==> src/rtl/spi_slave.sv <==
// Mode-0 SPI responder on the RISC5 I/O bus: the CPU loads a transmit word, reads the received word
// and polls txrdy/rdy/ovr. All SPI pins are oversampled, so SCLK must stay at or below clk/8.
module spi_slave #(
    parameter int W = 8,
    parameter logic [W-1:0] FILL = '1
) (
    input  logic         clk,
    input  logic         rst,
    input  logic         SCLK,
    input  logic         SS,
    input  logic         MOSI,
    output logic         MISO,
    output logic         MISOen,
    input  logic [W-1:0] dataTx,
    input  logic         load,
    output logic         txrdy,
    output logic [W-1:0] dataRx,
    output logic         rdy,
    input  logic         done,
    output logic         ovr
);

    localparam int CW = $clog2(W + 1);

    typedef enum logic {IDLE, ACTIVE} state_t;

    state_t         state;
    logic           sclk1, sclk2, sclkh;
    logic           ss1, ss2, ssh;
    logic           mosi1, mosi2;
    logic [W-1:0]   txbuf;
    logic [W-2:0]   txrest;
    logic [W-2:0]   rxshift;
    logic [CW-1:0]  bitcnt;
    logic           skipfall;

    logic           sclkrise, sclkfall, ssrise, ssfall;
    logic           complete, consume;
    logic [W-1:0]   nextword;
    logic [W-1:0]   rxnext;

    assign sclkrise = sclk2 & ~sclkh;
    assign sclkfall = ~sclk2 & sclkh;
    assign ssrise   = ss2 & ~ssh;
    assign ssfall   = ~ss2 & ssh;

    // MISO holds the current MSB; txrest holds the bits still to be shifted out behind it.
    assign nextword = txrdy ? FILL : txbuf;
    assign rxnext   = {rxshift, mosi2};
    assign complete = (state == ACTIVE) && !ssrise && !ssfall && sclkrise
                      && (bitcnt == CW'(W - 1));
    assign consume  = ((state == IDLE) && ssfall) || complete;

    always_ff @(posedge clk) begin
        if (!rst) begin
            state    <= IDLE;
            sclk1    <= 1'b0;
            sclk2    <= 1'b0;
            sclkh    <= 1'b0;
            ss1      <= 1'b1;
            ss2      <= 1'b1;
            ssh      <= 1'b1;
            mosi1    <= 1'b0;
            mosi2    <= 1'b0;
            MISO     <= 1'b1;
            MISOen   <= 1'b0;
            txbuf    <= '0;
            txrest   <= '1;
            rxshift  <= '0;
            bitcnt   <= '0;
            skipfall <= 1'b0;
            txrdy    <= 1'b1;
            dataRx   <= '0;
            rdy      <= 1'b0;
            ovr      <= 1'b0;
        end else begin
            sclk1 <= SCLK;
            sclk2 <= sclk1;
            sclkh <= sclk2;
            ss1   <= SS;
            ss2   <= ss1;
            ssh   <= ss2;
            mosi1 <= MOSI;
            mosi2 <= mosi1;

            // A load landing on a consume keeps the new word pending.
            if (load) begin
                txbuf <= dataTx;
                txrdy <= 1'b0;
            end else if (consume) begin
                txrdy <= 1'b1;
            end

            if (done)
                rdy <= 1'b0;

            case (state)
                IDLE: begin
                    MISOen <= 1'b0;
                    MISO   <= 1'b1;
                    if (ssfall) begin
                        state    <= ACTIVE;
                        MISOen   <= 1'b1;
                        MISO     <= nextword[W-1];
                        txrest   <= nextword[W-2:0];
                        bitcnt   <= '0;
                        skipfall <= 1'b0;
                    end
                end
                ACTIVE: begin
                    if (ssrise) begin
                        state    <= IDLE;
                        MISOen   <= 1'b0;
                        MISO     <= 1'b1;
                        bitcnt   <= '0;
                        skipfall <= 1'b0;
                    end else if (!ssfall) begin
                        if (sclkrise) begin
                            rxshift <= rxnext[W-2:0];
                            if (complete) begin
                                bitcnt   <= '0;
                                dataRx   <= rxnext;
                                rdy      <= 1'b1;
                                if (!done)
                                    ovr <= ovr | rdy;
                                MISO     <= nextword[W-1];
                                txrest   <= nextword[W-2:0];
                                skipfall <= 1'b1;
                            end else begin
                                bitcnt <= bitcnt + 1'b1;
                            end
                        end else if (sclkfall) begin
                            // The fall closing a word must not push out the freshly reloaded MSB.
                            if (skipfall) begin
                                skipfall <= 1'b0;
                            end else begin
                                MISO   <= txrest[W-2];
                                txrest <= {txrest[W-3:0], 1'b1};
                            end
                        end
                    end
                end
                default: state <= IDLE;
            endcase
        end
    end

endmodule
==> config.mk <==
export PLATFORM = asap7
export DESIGN_NAME = spi_slave
export DESIGN_NICKNAME = d
export VERILOG_FILES = /design/src/rtl/spi_slave.sv
export SDC_FILE = /design/constraint.sdc
export NUM_CORES = 1
export LEC_CHECK = 0
export CORE_AREA = 0.8 0.8 13.4 8.6
export CORNER = BC
export DETAILED_ROUTE_END_ITERATION = 7
export DIE_AREA = 0 0 14.2 9.4
export DONT_BUFFER_PORTS = 1
export REMOVE_ABC_BUFFERS = 1
export SLEW_MARGIN = 20
export SYNTH_ARGS = -nofsm -noshare
export SYNTH_HDL_FRONTEND = slang
export SYNTH_SLANG_ARGS = --single-unit
==> constraint.sdc <==
# times in ps, capacitances in fF
create_clock -name clk -period 450 [get_ports clk]
set_input_delay 0 -clock clk [delete_from_list [all_inputs] [get_ports clk]]
set_output_delay 0 -clock clk [all_outputs]
set_load 5 [all_outputs]
Word level (Yosys, flattened, before mapping)
Index checks and enable logic that the tools add are counted.
Storage, ports and cells
  logic and storage cells: 106
  flip-flop bits (word level): 49
  output and inout port bits: 13
  input bits: 15
Operators by class
  mux-type cells: 43
  reduce and logical (&&, ||, !) cells: 16
  eq/ne operators: 13
  add/sub/neg operators: 1
  bitwise gates (word level): 13
Operators with widths (number)
  7-bit 2-to-1 mux: 7
  1-bit 2-to-1 mux: 24
  4-bit 2-to-1 mux: 5
  7-bit one-hot mux with 2 select lines: 1
  4-bit AND reduction: 3
  6-bit AND reduction: 2
  8-bit 2-to-1 mux: 1
  4-bit by 2-bit != test with 1-bit output (second input constant): 2
  1-bit inverter: 8
  1-bit one-hot mux with 2 select lines: 4
  4-bit one-hot mux with 2 select lines: 1
  2-bit != test (second input constant): 3
  3-bit by 1-bit != test with 1-bit output (second input constant): 2
  3-bit by 2-bit != test with 1-bit output (second input constant): 2
  1-bit logical AND: 5
  5-bit AND reduction: 1
  4-bit by 1-bit adder with 4-bit output (second input constant): 1
  1-bit bitwise AND: 4
  4-bit by 3-bit == test with 1-bit output (second input constant): 1
  4-bit by 1-bit != test with 1-bit output (second input constant): 1
  3-bit != test (second input constant): 1
  3-bit AND reduction: 1
  1-bit zero test: 2
  2-bit by 1-bit != test with 1-bit output (second input constant): 1
  other kinds (3): 3

Depth between registers and ports, before layout
  depth in word-level cells: 12
  mapped depth: 7
  mapped depth without buffers: 5

Least setup slack after synthesis
Ideal clock, no wire load.
  kind: reg2reg
  start: register ss2
  end: register bitcnt[2]
  setup time: 15.3 ps
  path slack: 253.9 ps
  cell stages (with the launch flop): 7
  data required time: 434.7 ps
  clock period less this slack: 196.1 ps
  arrival time: 180.8 ps
  cells stage by stage: DFFHQNx1 BUFx3 INVx2 AOI221x1 OR5x1 XOR2x2 AND3x1
On the way
  cells in the longest elaborated chain, start to end: 11
  elaborated cells on any way between the ends: 18
  those cells by class: eq/ne (3); mux (5); bitwise (3); reduce/logical (7)
Ends and longest elaborated chain
  from (decl): RTL line 29  | logic ss1, ss2, ssh;
  from (signal assigned): RTL line 81  | ss2 <= ss1;
  1-bit bitwise AND / 1-bit inverter (equally long branches): RTL line 44, 45
  1-bit zero test / 1-bit bitwise AND (equally long branches): RTL line 50, 45
  1-bit logical AND / 1-bit zero test (equally long branches)
  1-bit logical AND (2 in a row): RTL line 50  | assign complete = (state == ACTIVE) && !ssrise && !ssfall && sclkrise
  1-bit logical AND: RTL line 51  | && (bitcnt == CW'(W - 1));
  4-bit 2-to-1 mux: RTL line 120  | if (complete) begin
  4-bit 2-to-1 mux: RTL line 118  | if (sclkrise) begin
  4-bit 2-to-1 mux: RTL line 117  | end else if (!ssfall) begin
  4-bit 2-to-1 mux: RTL line 111  | if (ssrise) begin
  4-bit one-hot mux with 2 select lines: RTL line 97  | case (state)
  to (signal assigned): RTL line 130  | bitcnt <= bitcnt + 1'b1;
  to (decl): RTL line 34  | logic [CW-1:0] bitcnt;
Several ways; a longest one is shown, not always the timed one. The select of a mux whose other input is x is not followed.
A chain may end at the register's enable or synchronous reset.

Final worst setup path
  start: register ss2
  end: register rdy
On the way
  cells in the longest elaborated chain, start to end: 11
  elaborated cells on any way between the ends: 14
  those cells by class: mux (5); bitwise (3); reduce/logical (6)
Ends and longest elaborated chain
  1-bit bitwise AND / 1-bit inverter (equally long branches): RTL line 44, 45
  1-bit zero test / 1-bit bitwise AND (equally long branches): RTL line 50, 45
  1-bit logical AND / 1-bit zero test (equally long branches)
  1-bit logical AND (2 in a row): RTL line 50
  1-bit logical AND: RTL line 51
  1-bit 2-to-1 mux: RTL line 120
  1-bit 2-to-1 mux: RTL line 118
  1-bit 2-to-1 mux: RTL line 117
  1-bit 2-to-1 mux (*): RTL line 111
  1-bit 2-to-1 mux (*): RTL line 97
  to (signal assigned): RTL line 74  | rdy <= 1'b0;
  to (signal assigned): RTL line 95  | rdy <= 1'b0;
  to (signal assigned): RTL line 123  | rdy <= 1'b1;
  to (decl): RTL line 18  | output logic rdy,
Every way passes the cells marked *; elsewhere a longest branch is shown, timed or not.

==> impl_metrics.yaml <==
die:
  rows: 28
  die_area_um2: 133.5
  core-area_um2: 95.12
  chipWidth_um: 14.20
  ios: 28
  die_y_um: 9.400
  start_util_pct: 34.21
drt:
  antenna_left: 0
  wl_per_cell_um: 1.517
  dr.pass1.iters: 4
  wl_um: 528
  drc: 0
  drt-initial-drc-count: 33
  avgViaCountPerCell: 6.204
  vias: 2159
cts:
  htreeDepth: 2
  cts_root_buffer: "BUFx4"
  clockBufferDepth: 2
  tritoncts: "done"
  cts-buffers-inserted: 5
  cts.sinks: 49
  insertion_delay_ps: 43
  postCtsSetupRepairBufs: 0
  cts.clk_slew.worst_paths_ps: 19
critical_path:
  path_cells: "XOR2x1, OR4x2, NOR2x1, OA21x2, BUFx2"
  path_buf_inv: 1
  slowest_stage: "DFFHQNx1"
  startpoint_type: "flop"
  critical_path_class: "flop to flop"
  worstPathRequired_ps: 487
  cp_slowest_stage_delay_ps: 67
  crit_family: "simple AND/OR/NAND/NOR gates"
  crit_arrival_ps: 293
  crit_path_end_kind: "flop"
  critPathMaxFanout: 24
final_layout:
  instances_no_fill: 348
  fin_nets: 306
  final_area_um2: 37.30
  syn_to_final_growth_pct: 14.60
  drive_gt1_share_pct: 39.38
  finalCoreUtilization_pct: 39.21
  n_antenna_cell: 0
timing:
  clock.fmax_mhz: 3904
  grt_setup_unrepaired: "false"
  hold-worst-slack_ps: -0.003154
  finalWorstSetupSlack_ps: 193.9
  setup_viol: 0
  slew_viol_final: 0
  slew_headroom_pct: 60.94
  setup_tns_ps: 0
  layout_min_cycle_time_ps: 256.1
  tightest_slew_ps: 125.0
  fin_worst_skew_ps: 2.304
  report.final.hold_viol_count: 1
  fin_crit_sh_pct: 56.92
yosys:
  yosys_warnings: 1
  synth-async-reset-ratio_pct: 0
  ys.flop_type: "DFFHQNx1"
  synth_cell_types: 28
  ys_ff_latch: 49
  postSynthAreaPerCell_um2: 0.1291
  synth_cells: 252
  seq_area_frac_synth_pct: 43.91
  synth_area_um2: 32.54
placed_design:
  dp_slack_ps: 199.5
  place.gp.congestion: 0.5767
  portBuffers: 0
  dpl.hpwl_um: 338.8
  place_inst: 291
  place_area_um2: 32.75
power:
  irDropWorstVdd_uv: 1709
  seqPwrFrac_pct: 55.2
  power.switching_mw: 0.07368
  total_power_mw: 0.3126
  internal_power_mw: 0.2389
  swShare_pct: 23.57
  clock_power_share_pct: 33.7
  power-per-cell-area_nw_per_um2: 8381
  power_leakage_nw: 23.21
  comb_power_share_pct: 11.1
run_status:
  violations: "negative hold slack"
  status: "finished with violations"
global_route:
  grt_pass1_vias: 2094
  grtUsagem4_pct: 2.465
  grtUsagem3_pct: 9.651
  top_usage_layer: "M2"
  groute.usage.overall_pct: 5.312
  grt_overflow_total: 0
  use_m2_pct: 12.94
  grt_max_degree: 47
  grt_first_pass_wirelength_um: 912
hold_path:
  min_path_type: "input port to flop"
run:
  maxCapViolCount: 0
==> metal layers <==
layer,vias to the layer above,part of all wire (%),wire length (um)
M1,923,-,-
M7,-,0,0
M5,0,1.1,6
M2,1144,47,247
M3,75,44,232
M6,0,0,0
M4,17,7.6,40
==> final cells by class <==
type	count	area, um^2
repair buffers	49	3.572
clock buffers	8	0.9769
flip-flops and latches	49	14.29
multi-input cells	150	15.24
fillers	460	57.82
inverters	36	1.589
well taps	56	1.633
==> power groups by stage <==
stage	clock network (mW)	logic, mW	registers [mW]
after global placement	0	0.0226	0.179
after floorplan	0	0.0210	0.178
after global routing	0.111	0.0368	0.173
after CTS	0.107	0.0347	0.173
final	0.105	0.0348	0.172
after detailed placement	0	0.0227	0.179
==> flip-flops by register name, summed over array words and instances, names as in the netlist, 4 cells and up <==
name     count
bitcnt       4
txbuf        8
txrest       7
dataRx       8
rxshift      7
==> Yosys cell counts, drive strengths merged (7+ instances only) <==
| cell | n | share of area (%) |
|---|---|---|
| OA211 | 28 | 10 |
| AND2 | 10 | 2.7 |
| AND3 | 13 | 3.5 |
| OAI21 | 7 | 2.5 |
| OR4 | 8 | 2.6 |
| NAND2 | 27 | 7.3 |
| OR3 | 12 | 3.2 |
| INV | 36 | 4.9 |
| BUF | 17 | 4.4 |
| OA21 | 12 | 3.8 |
| DFFHQN | 49 | 44 |
| NOR2 | 12 | 3.2 |
==> logic make-up after synthesis <==
kind of cell	after synthesis	share of synthesized area, %
adder cells (fa/ha/maj)	2	0.8065
AO/OA/AOI/OAI	57	19.98
XOR/XNOR	3	1.523
buffers and inverters	53	9.274
AND/OR/NAND/NOR	88	24.51
flip-flops	49	43.91
==> timing repair <==
item / 4_1_cts / 5_1_grt
gates resized for setup: 0 / 0
hold buffers: 49 / 0
hold endpoints to repair: 49 / 0
==> placed cells by master (no fill, tap or decap) <==
cell type / n
AO221x1: 2
OR3x1: 12
OR4x2: 1
BUFx4f: 2
INVx1: 35
OR2x2: 1
BUFx2: 49
XOR2x1: 1
OA21x2: 12
NAND2x1: 27
BUFx12: 1
DFFHQNx1: 49
AOI21x1: 1
NOR2x1: 12
OA211x2: 28
OA22x2: 1
AND3x1: 13
AND4x1: 3
OAI21x1: 7
XOR2x2: 2
BUFx4: 5
AND2x2: 10
NOR3x1: 1
OR5x1: 1
AO21x1: 5
MAJx2: 2
AOI221x1: 1
OR4x1: 7
INVx2: 1
==> worst reg2reg max path: cells and delay by family (launching register included) <==
kind	cells	stage delay, ps
flip-flops	1	67
buffers and inverters	1	13
AO/OA/AOI/OAI	1	29
XOR/XNOR	1	31
AND/OR/NAND/NOR	2	112
==> path summary, 6_finish.rpt <==
kind	from	endpoint	slack [ps]	cells past startpoint
worst max-delay path	ss2	rdy	194	5
worst min-delay path	rst	ss2	-0.003	2
worst max register to register	ss2	rdy	194	5
worst min register to register	ss1	ss2	31	1
(Power assumes the default switching activity.)
